## src/rtl/pcie_feeder_pkg.sv

```systemverilog
// Shared types and widths for the main-FIFO feeder.
// State encoding, default data width and counter widths.
package pcie_feeder_pkg;

  localparam int DATA_W_DEF  = 6;
  localparam int STATE_W     = 3;
  localparam int PUSH_CNT_W  = 8;
  localparam int PAUSE_CNT_W = 8;

  typedef enum logic [STATE_W-1:0] {
    S_RESET  = 3'd0,
    S_INIT   = 3'd1,
    S_IDLE   = 3'd2,
    S_ACTIVE = 3'd3,
    S_PAUSED = 3'd4,
    S_ERROR  = 3'd5
  } state_e;

endpackage

```

## src/rtl/feeder_fifo.sv

```systemverilog
// Skid buffer between the source and the main FIFO.
// Registered read side only: a written word is never visible same cycle.
module feeder_fifo
  import pcie_feeder_pkg::*;
#(
  parameter int DATA_W = DATA_W_DEF,
  parameter int DEPTH  = 4
) (
  input  logic              clk_i,
  input  logic              rst_i,
  input  logic              flush_i,
  input  logic              wr_i,
  input  logic [DATA_W-1:0] wdata_i,
  input  logic              rd_i,
  output logic [DATA_W-1:0] rdata_o,
  output logic              full_o,
  output logic              empty_o
);

  localparam int AW = $clog2(DEPTH);
  localparam logic [AW:0] FULL_CNT = (AW+1)'(DEPTH);

  if (DEPTH < 2 || (DEPTH & (DEPTH - 1)) != 0) begin : g_bad_depth
    $error("feeder_fifo: DEPTH must be a power of two >= 2");
  end

  logic [DATA_W-1:0] mem_q [DEPTH];
  logic [AW-1:0]     wr_ptr_q;
  logic [AW-1:0]     rd_ptr_q;
  logic [AW:0]       cnt_q;
  logic [AW:0]       cnt_d;
  logic              wr_ok;
  logic              rd_ok;

  assign full_o  = (cnt_q == FULL_CNT);
  assign empty_o = (cnt_q == '0);
  assign wr_ok   = wr_i && !full_o;
  assign rd_ok   = rd_i && !empty_o;
  assign rdata_o = empty_o ? '0 : mem_q[rd_ptr_q];

  // Occupancy follows the net effect of this cycle's write and read.
  always_comb begin
    cnt_d = cnt_q;
    unique case ({wr_ok, rd_ok})
      2'b10:   cnt_d = cnt_q + 1'b1;
      2'b01:   cnt_d = cnt_q - 1'b1;
      default: cnt_d = cnt_q;
    endcase
  end

  // Pointers wrap naturally at DEPTH; flush empties without a reset.
  always_ff @(posedge clk_i) begin
    if (rst_i || flush_i) begin
      wr_ptr_q <= '0;
      rd_ptr_q <= '0;
      cnt_q    <= '0;
    end else begin
      if (wr_ok) wr_ptr_q <= wr_ptr_q + 1'b1;
      if (rd_ok) rd_ptr_q <= rd_ptr_q + 1'b1;
      cnt_q <= cnt_d;
    end
  end

  // Storage array is not reset; empty masks stale contents.
  always_ff @(posedge clk_i) begin
    if (wr_ok) mem_q[wr_ptr_q] <= wdata_i;
  end

endmodule

```

## src/rtl/mf_feeder.sv

```systemverilog
// Feeds buffered words into the main FIFO, honouring its pause.
// A pause held too long with data pending latches an error.
module mf_feeder
  import pcie_feeder_pkg::*;
#(
  parameter int DATA_W        = DATA_W_DEF,
  parameter int DEPTH         = 4,
  parameter int PAUSE_TIMEOUT = 16
) (
  input  logic                  clk,
  input  logic                  reset,
  input  logic                  init,
  input  logic                  in_valid,
  input  logic [DATA_W-1:0]     in_data,
  output logic                  in_ready,
  input  logic                  Pausa_MF,
  output logic                  push,
  output logic [DATA_W-1:0]     data_in_principal,
  output logic                  active_out,
  output logic                  idle_out,
  output logic                  error_out,
  output logic [PUSH_CNT_W-1:0] pushed_cnt
);

  localparam logic [PAUSE_CNT_W-1:0] PT =
    PAUSE_CNT_W'(PAUSE_TIMEOUT);

  state_e                  state_q;
  state_e                  state_d;
  logic [PAUSE_CNT_W-1:0]  pause_q;
  logic [PAUSE_CNT_W-1:0]  pause_d;
  logic [PAUSE_CNT_W-1:0]  pause_inc;
  logic [PUSH_CNT_W-1:0]   pcnt_q;
  logic [PUSH_CNT_W-1:0]   pcnt_d;
  logic                    active_q;
  logic                    idle_q;
  logic                    error_q;
  logic                    full;
  logic                    empty;
  logic                    wr_en;

  assign in_ready = !full &&
    (state_q inside {S_IDLE, S_ACTIVE, S_PAUSED});
  assign wr_en    = in_valid && in_ready;
  // init also blocks push so a flush never leaks a word.
  assign push     = (state_q == S_ACTIVE) && !empty &&
                    !Pausa_MF && !init;

  assign active_out = active_q;
  assign idle_out   = idle_q;
  assign error_out  = error_q;
  assign pushed_cnt = pcnt_q;

  feeder_fifo #(
    .DATA_W (DATA_W),
    .DEPTH  (DEPTH)
  ) u_fifo (
    .clk_i   (clk),
    .rst_i   (reset),
    .flush_i (init),
    .wr_i    (wr_en),
    .wdata_i (in_data),
    .rd_i    (push),
    .rdata_o (data_in_principal),
    .full_o  (full),
    .empty_o (empty)
  );

  // Saturating pause count; only carried while staying in PAUSED.
  always_comb begin
    pause_inc = (pause_q == PT) ? PT : pause_q + 1'b1;
    pause_d   = '0;
    if (state_q == S_PAUSED && state_d == S_PAUSED)
      pause_d = pause_inc;
  end

  // Next-state decode; init overrides everything except RESET.
  always_comb begin
    state_d = state_q;
    unique case (state_q)
      S_RESET:  state_d = S_INIT;
      S_INIT:   if (!init) state_d = S_IDLE;
      S_IDLE:   if (!empty) state_d = S_ACTIVE;
      S_ACTIVE: begin
        if (empty)         state_d = S_IDLE;
        else if (Pausa_MF) state_d = S_PAUSED;
      end
      S_PAUSED: begin
        if (!Pausa_MF)         state_d = S_ACTIVE;
        else if (pause_inc == PT) state_d = S_ERROR;
      end
      S_ERROR:  state_d = S_ERROR;
      default:  state_d = S_RESET;
    endcase
    if (state_q != S_RESET && init) state_d = S_INIT;
  end

  // Push counter wraps at its width and clears in INIT.
  always_comb begin
    pcnt_d = pcnt_q;
    if (state_q == S_INIT) pcnt_d = '0;
    else if (push)         pcnt_d = pcnt_q + 1'b1;
  end

  // State, counters and registered flags advance together.
  always_ff @(posedge clk) begin
    if (reset) begin
      state_q  <= S_RESET;
      pause_q  <= '0;
      pcnt_q   <= '0;
      active_q <= 1'b0;
      idle_q   <= 1'b0;
      error_q  <= 1'b0;
    end else begin
      state_q  <= state_d;
      pause_q  <= pause_d;
      pcnt_q   <= pcnt_d;
      active_q <= (state_d == S_ACTIVE) ||
                  (state_d == S_PAUSED);
      idle_q   <= (state_d == S_IDLE);
      error_q  <= (state_d == S_ERROR);
    end
  end

endmodule

```

## config.mk

```make
export PLATFORM = ihp-sg13g2
export DESIGN_NAME = mf_feeder
export DESIGN_NICKNAME = d
export VERILOG_FILES = /design/src/rtl/pcie_feeder_pkg.sv /design/src/rtl/feeder_fifo.sv /design/src/rtl/mf_feeder.sv
export SDC_FILE = /design/constraint.sdc
export NUM_CORES = 1
export LEC_CHECK = 0
export BUFFER_PORTS_ARGS = -buffer_cell sg13g2_buf_2
export CORE_ASPECT_RATIO = 0.9
export CORE_MARGIN = 18
export CORE_UTILIZATION = 52
export DETAILED_ROUTE_END_ITERATION = 10
export PLACE_DENSITY = 0.81
export SYNTH_ARGS = -nofsm -noshare
export SYNTH_HDL_FRONTEND = slang
export SYNTH_SLANG_ARGS = --single-unit
```

## constraint.sdc

```tcl
create_clock -name clk -period 1.5 [get_ports clk]
set_clock_uncertainty 0.2 [all_clocks]
set_input_delay 0 -clock clk [delete_from_list [all_inputs] [get_ports clk]]
set_output_delay 0 -clock clk [all_outputs]
set_load 0.02 [all_outputs]
```

==> summary.txt, run 1 <==
Detailed routing
  • DRT Wirelength: 7590 µm
  • Vias/cell: approximately 5.2
  • Drt pass-1 iters: 4
  • Via count: 1,851
  • Iter 0 DRT Violations: 108
  • Average wire per standard cell: roughly 21 µm
  • Drt drc: 0
  • Routed Antenna Nets: 0

Placement
  • RePlAce Congestion: 0.470
  • IO buf count: 29
  • Place WS: -0.0309 ns
  • Post-DP HPWL: 5660 µm

Logic synthesis
  • Synth Cell Area: ~0.0048 mm²
  • Syn Area/Cell: 20.8 µm²
  • Count leader, synth: dfrbpq_1
  • Post-Syn Instances: 233
  • Seq/Total Area, Yosys: 0.557
  • Most used flip-flop cell after synthesis: dfrbpq_1
  • Synth warn: 1
  • Post-synth top cells: dfrbpq_1, mux2_1, nor2_1
  • Share of the synthesized area in the top cell type: 0.557
  • Seq cells post-synth: 55
  • Count of cell types in the netlist: 34
  • Yosys top cell by area: dfrbpq_1
  • Synth top area cells: dfrbpq_1, mux2_1, mux4_1

Global routing
  • Gr usage total: 0.0612
  • Largest net degree at the start of global routing: 9
  • Grt total ovfl: 0
  • First-pass GRT wire length: between 10,000 and 15,000 µm
  • Antenna violations before repair: 0
  • Vias in the first global route: ~1,900

Timing
  • Slew margin rel.: 0.845
  • Slew @ Worst Pin: approximately 0.39 ns
  • RSZ-0062 raised after global routing: true
  • Period minus WS final: 1.41 ns
  • Achievable frequency: 0.708 GHz
  • Final setup fails: 0
  • Pins over their fanout limit: 0
  • Final hold violations: 0
  • Max-slew violation count: 0
  • Final setup margin: 0.0874 ns
  • Fin crit share: 0.942

Clocking
  • Clock root buffer: buf_4
  • Worst skew pair latency: 0.25 ns
  • CTS Sinks: 55
  • Maximum clock path buffer count: 2
  • H-tree depth: 3
  • Worst-path clk slew: 0.06 ns
  • TritonCTS Buffers: 9
  • TritonCTS clock tree: done

Floorplanning
  • Std-Cell Rows: 23
  • DIE AREA: 0.0176 mm²
  • # IOs: 30
  • Initial Util: 0.550
  • Well Taps: 0
  • Width of the die: roughly 140 µm
  • Core area: 0.00881 mm²
  • Chip height: 128 µm

Setup path
  • R2r endpoint: u_fifo.cnt_q[2]
  • CP Depth: 7
  • Cells along the critical path: nand3b_1, buf_1, or3_2, and3_1, a22oi_1, xnor2_1, nor2b_1
  • Reg2reg start: state_q[1]
  • Crit-path max FO: 6
  • Critical Path RT: about 1.4 ns
  • Crit path max-delay family: simple AND/OR/NAND/NOR gates
  • Worst reg2reg path depth: 7
  • WP data arrival: 1.34 ns
  • CP Launch Type: flop
  • Slowest stage delay, CP: 0.22 ns
  • Reg2reg setup slack: 0.09 ns
  • Setup Crit Path Kind: flop to flop
  • Buffers & Inverters on Critical Path: 1
  • Slowest-stage cell, CP: dfrbpq_2
  • Worst setup EP type: flop

Finish
  • Filler cells: about 420
  • Share of cells above drive strength 1: 0.177
  • Antenna cells: 0
  • Nets: 367
  • Area Growth Syn to Fin: 23.4%

Hold path
  • Min-Delay Path Depth: 3
  • Worst hold path type: input port to flop
  • Hold_sp: reset
  • Worst Hold Endpoint: state_q[0]

Job
  • Max_cap viols: 0

Power
  • Total Power: 2.84 mW
  • VDD IR-drop max: 4.17 mV
  • LEAKAGE: 209 nW
  • Power per Cell Area: 475 mW/mm²

Run status
  • Outcome: completed
## cells by family (layout without fill, tap and decap cells)
family	Yosys count	count (layout)	synth area share
muxes	33	33	0.148
buffers and inverters	14	82	0.0225
AOI/OAI and AO/OA	14	14	0.0270
other	1	55	0.00150
xor gates and xnor gates	23	23	0.0690
and+or+nand+nor	93	93	0.175
DFF	55	55	0.557
## layout by cell type (no fill, tap or decap), types with 5 or more instances in the layout
cell,n
dfrbpq_1,50
buf_2,32
nand2_1,14
and2_1,7
mux2_1,27
mux4_1,6
inv_1,7
buf_1,21
tiehi,55
nor2_1,26
buf_4,10
nor2b_1,12
xor2_1,9
o21ai_1,7
dlygate4sd3_1,10
dfrbpq_2,5
xnor2_1,14
a21oi_1,5
## registers in the layout (all words and copies together), names as in the netlist, named ones only
signal	cells
u_fifo.rd_ptr_q	2
state_q	3
pause_q	8
error_out	1
active_out	1
idle_out	1
u_fifo.mem_q	24
u_fifo.cnt_q	3
u_fifo.wr_ptr_q	2
pushed_cnt	8
## final cells by class
cell class | count | area [µm²] | share of cell area
flip-flops and latches | 55 | 2700 | 0.452
multi-input cells | 163 | 2050 | 0.343
repair buffers | 65 | 644 | 0.108
tie cells | 55 | 399 | 0.0668
clock buffers | 9 | 131 | 0.0219
inverters | 7 | 39.9 | 0.00668
clock inverters | 1 | 5.44 | 0.000911
## worst reg2reg max path, stage delays in order (launching register included)
cell,delay (ns)
dfrbpq_2,0.22
nand3b_1,0.14
buf_1,0.12
or3_2,0.20
and3_1,0.10
a22oi_1,0.11
xnor2_1,0.11
nor2b_1,0.10
## what timing repair did
item | 4_1_cts | 5_1_grt
hold buffers | 10 | 0
pin swaps | 3 | 9
hold endpoints to repair | 55 | 0
gates resized for setup | 1 | 11
setup endpoints to repair | 3 | 35
setup buffers | 3 | 9
## per-layer routing
layer | wire, µm | global-route usage | part of all wire
Metal2 | 4360 | 0.167 | 0.57
Metal3 | 3160 | 0.0898 | 0.42
Metal4 | 61 | 0 | 0.0080
Metal5 | 5 | 0 | 0.00066
## stage by stage
step | hold WS, ns | cell area [µm²] | cells | setup TNS [ns] | utilization
4_1_cts | 0.0654 | 5860 | 346 | 0 | 0.665
3_5_place_dp | -0.0460 | 5530 | 323 | -0.0600 | 0.628
3_3_place_gp | -0.0364 | 5530 | 323 | 0 | 0.628
2_1_floorplan | -0.147 | 5230 | 287 | 0 | -
5_1_grt | 0.0629 | 5970 | 355 | -0.0414 | 0.679
6_report | 0.0797 | 5970 | 355 | 0 | 0.679
## how the worst max path moves through the flow
stage / from / end / slack [ns]
floorplan: state_q[1] / pushed_cnt[7] / 0.11
global placement: state_q[1] / pushed_cnt[7] / 0.02
detailed placement: state_q[1] / pushed_cnt[7] / -0.03
CTS: state_q[1] / pushed_cnt[7] / 0.009
global route: state_q[2] / pushed_cnt[7] / -0.03
finish: state_q[1] / u_fifo.cnt_q[2] / 0.09
## power by group
group | internal (mW) | switching (mW)
clock | 0.223 | 0.306
sequential | 2.07 | 0.0247
combinational | 0.138 | 0.0764
Power figures use the tool's default switching activity.
==> run 2, diff against run 1 <==
CORE_UTILIZATION = 58   (was 52)
PLACE_DENSITY = 0.85   (was 0.81)
clock period = 1.4 ns   (was 1.5 ns; I/O delays follow)
==> summary.txt, run 2 (synthesis gave the netlist of run 1 again) <==
Placement
  • RePlAce Congestion: 0.472 (was 0.470)
  • Post-DP HPWL: 5630 µm (was 5660 µm)
  • IO buf count: 29 (unchanged)
  • Inst Count DP: 343 (was 323)

Power
  • Clock power share: 0.186 (was 0.187)
  • Logic pwr share: 0.078 (was 0.076)
  • VDD IR-drop max: 4.12 mV (was 4.17 mV)
  • Switching portion of total power: 0.145 (was 0.143)
  • Total Power: 3.05 mW (was 2.84 mW)
  • P_sw: 443 µW (was 407 µW)
  • Sequential Power Share: 0.735 (was 0.738)
  • Power per Cell Area: 501 mW/mm² (was 475 mW/mm²)
  • Internal power: 2.61 mW (was 2.43 mW)
  • LEAKAGE: 157 nW (was 209 nW)

Timing
  • RSZ-0062 raised after global routing: true (unchanged)
  • Final setup fails: 0 (unchanged)
  • Pins over their fanout limit: 0 (unchanged)
  • Slew @ Worst Pin: 0.217 ns (was 0.389 ns)
  • Achievable frequency: 0.715 GHz (was 0.708 GHz)
  • Slew margin rel.: 0.914 (was 0.845)
  • Fin crit share: 0.999 (was 0.942)
  • Max-slew violation count: 0 (unchanged)
  • Period minus WS final: 1.40 ns (was 1.41 ns)
  • Final hold violations: 0 (unchanged)
  • Total negative slack: 0 ns (unchanged)

Detailed routing
  • Via count: 1,944 (was 1,851)
  • Iter 0 DRT Violations: 82 (was 108)
  • Drt pass-1 iters: 4 (unchanged)
  • Average wire per standard cell: 21.6 µm (was 21.4 µm)
  • Routed Antenna Nets: 0 (unchanged)
  • Drt drc: 0 (unchanged)
  • Vias/cell: 5.30 (was 5.21)
  • DRT Wirelength: 7910 µm (was 7590 µm)

Setup path
  • Slowest-stage cell, CP: dfrbpq_2 (unchanged)
  • Critical Path RT: 1.32 ns (was 1.43 ns)
  • Worst reg2reg path depth: 7 (unchanged)
  • Setup Crit Path Kind: flop to flop (unchanged)
  • CP Launch Type: flop (unchanged)
  • Crit-path max FO: 4 (was 6)
  • Crit path max-delay family: simple AND/OR/NAND/NOR gates (unchanged)
  • Reg2reg setup slack: 0.001 ns (was 0.09 ns)
  • Worst setup EP type: flop (unchanged)
  • R2r endpoint: error_out (was u_fifo.cnt_q[2])
  • Slowest stage delay, CP: 0.20 ns (was 0.22 ns)
  • CP Depth: 7 (unchanged)
  • Buffers & Inverters on Critical Path: 1 (unchanged)
  • Reg2reg start: pause_q[1] (was state_q[1])
  • WP data arrival: 1.31 ns (was 1.34 ns)
  • Cells along the critical path: and4_1, and3_1, mux2_1, nand4_1, nand2_2, buf_2, and2_1 (was nand3b_1, buf_1, or3_2, and3_1, a22oi_1, xnor2_1, nor2b_1)

Floorplanning
  • Core area: 0.00798 mm² (was 0.00881 mm²)
  • Well Taps: 0 (unchanged)
  • # IOs: 30 (unchanged)
  • Initial Util: 0.606 (was 0.550)
  • DIE AREA: 0.0162 mm² (was 0.0176 mm²)
  • Width of the die: 132 µm (was 138 µm)
  • Std-Cell Rows: 22 (was 23)
  • Chip height: 123 µm (was 128 µm)

Clocking
  • CTS Sinks: 55 (unchanged)
  • Clock root buffer: buf_4 (unchanged)
  • Worst-path clk slew: 0.05 ns (was 0.06 ns)
  • TritonCTS clock tree: done (unchanged)
  • Worst skew pair latency: 0.23 ns (was 0.25 ns)
  • H-tree depth: 3 (unchanged)
  • Maximum clock path buffer count: 2 (unchanged)
  • TritonCTS Buffers: 9 (unchanged)

Global routing
  • Vias in the first global route: 2,015 (was 1,882)
  • Antenna violations before repair: 0 (unchanged)
  • Largest net degree at the start of global routing: 9 (unchanged)
  • Grt total ovfl: 0 (unchanged)
  • First-pass GRT wire length: 12,300 µm (was 11,800 µm)
  • Gr usage total: 0.0679 (was 0.0612)

Finish
  • Filler cells: 315 (was 417)
  • Share of cells above drive strength 1: 0.193 (was 0.177)
  • Largest reg by FF count: u_fifo.mem_q (unchanged)
  • Max reg flops: 24 (unchanged)
  • Finished Core Util: 0.762 (was 0.679)
  • Antenna cells: 0 (unchanged)
  • Most common cell after layout, fill and taps aside: tiehi (unchanged)
  • Commonest cells after routing, fill and taps aside: tiehi, dfrbpq_1, buf_2 (unchanged)
  • Finished Layout Cells: 367 (was 355)
  • Area Growth Syn to Fin: 25.7% (was 23.4%)
  • Nets: 379 (was 367)

Hold path
  • Hold_sp: in_valid (was reset)
  • Worst hold path type: input port to flop (unchanged)
  • Min-Delay Path Depth: 7 (was 3)
  • Worst Hold Endpoint: u_fifo.cnt_q[0] (was state_q[0])

Job
  • Max_cap viols: 0 (unchanged)

Run status
  • Outcome: completed (unchanged)
## run 2: cell type report
class / count / area (µm²) / area share
Timing Repair Buffer: 77 / 737 / 0.121
Inverter: 7 / 39.9 / 0.00656
Clock inverter: 1 / 5.44 / 0.000895
Tie cell: 55 / 399 / 0.0656
Multi-Input combinational cell: 163 / 2060 / 0.339
Sequential cell: 55 / 2710 / 0.445
Clock buffer: 9 / 131 / 0.0215
## run 2: timing repair
| item | 4_1_cts | 5_1_grt |
|---|---|---|
| setup endpoints to repair | 1 | 43 |
| pin swaps | 0 | 14 |
| hold buffers | 9 | 0 |
| setup buffers | 1 | 4 |
| gates resized for setup | 1 | 17 |
| hold endpoints to repair | 48 | 0 |
## run 2: power by group through the flow
stage	clock network [mW]	registers (mW)	logic, mW
2_1_floorplan	0	2.26	0.169
3_3_place_gp	0	2.27	0.208
3_5_place_dp	0	2.27	0.213
4_1_cts	0.585	2.24	0.231
5_1_grt	0.644	2.24	0.258
6_report	0.568	2.24	0.239
## run 2: metrics by stage
step                area [µm²]  setup WS (ns)  hold WS [ns]
floorplan                 5230         0.0112        -0.147
global placement          5690      -0.000313       -0.0436
detailed placement        5690        -0.0141       -0.0474
CTS                       5980        0.00109        0.0116
global route              6080        -0.0892        0.0450
finish                    6080        0.00144        0.0254
## run 2: per-layer routing
| layer | global-route usage | vias to the layer above | wire length, µm |
|---|---|---|---|
| Metal2 | 0.178 | 846 | 4440 |
| Metal3 | 0.102 | 46 | 3240 |
| Metal4 | 0 | 0 | 230 |
| Metal5 | 0 | - | 0 |
| Metal1 | - | 1052 | - |
## run 2: worst reg2reg max path, stage delays in order, from the launching register on
cell and delay [ns]:
dfrbpq_2 0.20, and4_1 0.18, and3_1 0.15, mux2_1 0.11
nand4_1 0.18, nand2_2 0.10, buf_2 0.10, and2_1 0.08
## run 2: worst max path at each step
stage | start | to | slack, ns
after floorplan | state_q[1] | pushed_cnt[7] | 0.01
after global placement | state_q[2] | pushed_cnt[7] | -0.0003
after detailed placement | state_q[2] | pushed_cnt[7] | -0.01
after CTS | u_fifo.cnt_q[0] | pushed_cnt[7] | 0.001
after global routing | pause_q[2] | error_out | -0.09
final | pause_q[1] | error_out | 0.001
==> run 3, diff against run 2 <==
CORE_UTILIZATION = 45   (was 58)
CTS_BUF_LIST = sg13g2_buf_4 sg13g2_buf_8 sg13g2_buf_16   (was not set)
PLACE_DENSITY = 0.69   (was 0.85)
==> summary.txt, run 3 (synthesis gave the netlist of run 1 again) <==
Clocking
  • CTS Sinks: 55 (unchanged)
  • TritonCTS Buffers: 9 (unchanged)
  • Maximum clock path buffer count: 2 (unchanged)
  • Worst-path clk slew: 0.05 ns (about the same)
  • H-tree depth: 3 (unchanged)
  • Clock root buffer: buf_4 (unchanged)
  • TritonCTS clock tree: done (unchanged)
  • Worst skew pair latency: 0.24 ns (was 0.23 ns)

Finish
  • Area Growth Syn to Fin: 28.1% (was 25.7%)
  • Filler cells: 537 (was 315)
  • Largest reg by FF count: u_fifo.mem_q (unchanged)
  • Commonest cells after routing, fill and taps aside: tiehi, dfrbpq_1, buf_1 (was tiehi, dfrbpq_1, buf_2)
  • Nets: 385 (was 379)
  • Antenna cells: 0 (unchanged)
  • Most common cell after layout, fill and taps aside: tiehi (unchanged)
  • Share of cells above drive strength 1: 0.193 (about the same)
  • Finished Layout Cells: 373 (was 367)
  • Max reg flops: 24 (unchanged)

Detailed routing
  • Average wire per standard cell: 19.9 µm (was 21.6 µm)
  • Drt pass-1 iters: 4 (unchanged)
  • Via count: 1,890 (was 1,944)
  • DRT Wirelength: 7430 µm (was 7910 µm)
  • Drt drc: 0 (unchanged)
  • Vias/cell: 5.07 (was 5.30)
  • Wire length on Metal4: 92 µm (was 230 µm)
  • Wl on Metal2: 4030 µm (was 4440 µm)
  • WL Metal3: 3310 µm (was 3240 µm)
  • Routed Antenna Nets: 0 (unchanged)
  • Iter 0 DRT Violations: 75 (was 82)

Floorplanning
  • Std-Cell Rows: 25 (was 22)
  • Width of the die: 145 µm (was 132 µm)
  • Initial Util: 0.470 (was 0.606)
  • Core area: 0.0103 mm² (was 0.00798 mm²)
  • # IOs: 30 (unchanged)
  • Well Taps: 0 (unchanged)
  • Chip height: 134 µm (was 123 µm)
  • DIE AREA: 0.0195 mm² (was 0.0162 mm²)

Job
  • Max_cap viols: 0 (unchanged)

Placement
  • Inst Count DP: 344 (was 343)
  • RePlAce Congestion: 0.469 (was 0.472)
  • Post-DP HPWL: 5470 µm (was 5630 µm)
  • IO buf count: 29 (unchanged)

Timing
  • Pins over their fanout limit: 0 (unchanged)
  • Final setup fails: 0 (unchanged)
  • Slew @ Worst Pin: 0.329 ns (was 0.217 ns)
  • Slew margin rel.: 0.869 (was 0.914)
  • Fin crit share: 0.995 (was 0.999)
  • Max-slew violation count: 0 (unchanged)
  • Period minus WS final: 1.39 ns (was 1.40 ns)
  • Worst hold slack: 0.0756 ns (was 0.0254 ns)
  • Achievable frequency: 0.718 GHz (was 0.715 GHz)
  • RSZ-0062 raised after global routing: true (unchanged)
  • Final hold violations: 0 (unchanged)

Global routing
  • Antenna violations before repair: 0 (unchanged)
  • Grt total ovfl: 0 (unchanged)
  • Largest net degree at the start of global routing: 9 (unchanged)
  • Vias in the first global route: 2,061 (was 2,015)
  • First-pass GRT wire length: 12,100 µm (was 12,300 µm)
  • Gr usage total: 0.0551 (was 0.0679)

Setup path
  • Worst setup EP type: flop (unchanged)
  • Cells along the critical path: nand2b_2, o21ai_1, buf_2, buf_1, nand2_2, nor3_2, buf_8, mux2_1 (was and4_1, and3_1, mux2_1, nand4_1, nand2_2, buf_2, and2_1)
  • Slowest-stage cell, CP: dfrbpq_2 (unchanged)
  • CP Launch Type: flop (unchanged)
  • Crit-path max FO: 6 (was 4)
  • Setup Crit Path Kind: flop to flop (unchanged)
  • Worst reg2reg path depth: 8 (was 7)
  • WP data arrival: 1.31 ns (about the same)
  • Critical Path RT: 1.32 ns (about the same)
  • Reg2reg start: state_q[0] (was pause_q[1])
  • R2r endpoint: u_fifo.mem_q[2][5] (was error_out)
  • Buffers & Inverters on Critical Path: 3 (was 1)
  • Slowest stage delay, CP: 0.20 ns (about the same)
  • Reg2reg setup slack: 0.008 ns (was 0.001 ns)
  • Crit path max-delay family: buffers and inverters (was simple AND/OR/NAND/NOR gates)

Power
  • VDD IR-drop max: 5.82 mV (was 4.12 mV)
  • Total Power: 3.04 mW (was 3.05 mW)
  • Power per Cell Area: 490 mW/mm² (was 501 mW/mm²)
  • LEAKAGE: 288 nW (was 157 nW)

Hold path
  • Hold_sp: reset (was in_valid)
  • Worst Hold Endpoint: state_q[0] (was u_fifo.cnt_q[0])
  • Min-Delay Path Depth: 3 (was 7)
  • Worst hold path type: input port to flop (unchanged)

Run status
  • Outcome: completed (unchanged)
-- run 3: changes by cell type in the layout (fill, tap and decap cells not counted), moves of 2 or more --
cell	delta
buf_2	-5
dfrbpq_1	-2
buf_1	+7
dfrbpq_2	+2
buf_8	+4
-- run 3: metal layers --
| layer | GRT usage | part of all wire | vias to the layer above |
|---|---|---|---|
| Metal1 | - | - | 1066 |
| Metal2 | 0.138 | 0.54 | 801 |
| Metal3 | 0.0893 | 0.45 | 23 |
| Metal4 | 0 | 0.012 | 0 |
| Metal5 | 0 | 0 | - |
-- run 3: stage by stage --
stage / setup TNS (ns) / setup WS (ns) / cell area (µm²) / util
after floorplan: 0 / 0.0112 / 5230 / -
after global placement: 0 / 0.0108 / 5740 / 0.558
after detailed placement: 0 / 0.00403 / 5740 / 0.558
after CTS: 0 / 0.00821 / 6050 / 0.588
after global routing: -1.93 / -0.105 / 6200 / 0.602
final: 0 / 0.00754 / 6200 / 0.602
-- run 3: final cells by class --
cell class	instances	area [µm²]	share of cell area
flip-flops and latches	55	2710	0.437
clock inverters	1	5.44	0.000877
repair buffers	83	838	0.135
inverters	7	50.8	0.00819
clock buffers	9	131	0.0211
multi-input cells	163	2070	0.333
tie cells	55	399	0.0643
-- run 3: power breakdown --
group,switching [mW],internal (mW)
Combinational,0.0837,0.153
Sequential,0.0242,2.22
Clock,0.324,0.239
-- run 3: timing repair --
item                                   in CTS  in global routing
gates resized for setup                     4                 18
pin swaps                                   2                  9
setup endpoints to repair                   8                 36
endpoints found under the hold margin      52                  0
hold buffers                               10                  0
setup buffers                               1                 10
-- run 3: how the worst max path moves through the flow --
stage / from / end / slack [ns] / depth (start not counted)
after floorplan: state_q[1] / pushed_cnt[7] / 0.01 / 7
after detailed placement: u_fifo.cnt_q[1] / pushed_cnt[7] / 0.004 / 7
after global routing: state_q[2] / u_fifo.cnt_q[2] / -0.10 / 7
final: state_q[0] / u_fifo.mem_q[2][5] / 0.008 / 8
after global placement: state_q[0] / u_fifo.mem_q[1][1] / 0.01 / 8
after CTS: state_q[0] / u_fifo.mem_q[1][2] / 0.008 / 8
-- run 3: tightest hold or removal path, stage by stage --
cell and delay, ns:
dlygate4sd3_1 0.34, buf_2 0.10, a21oi_1 0.04
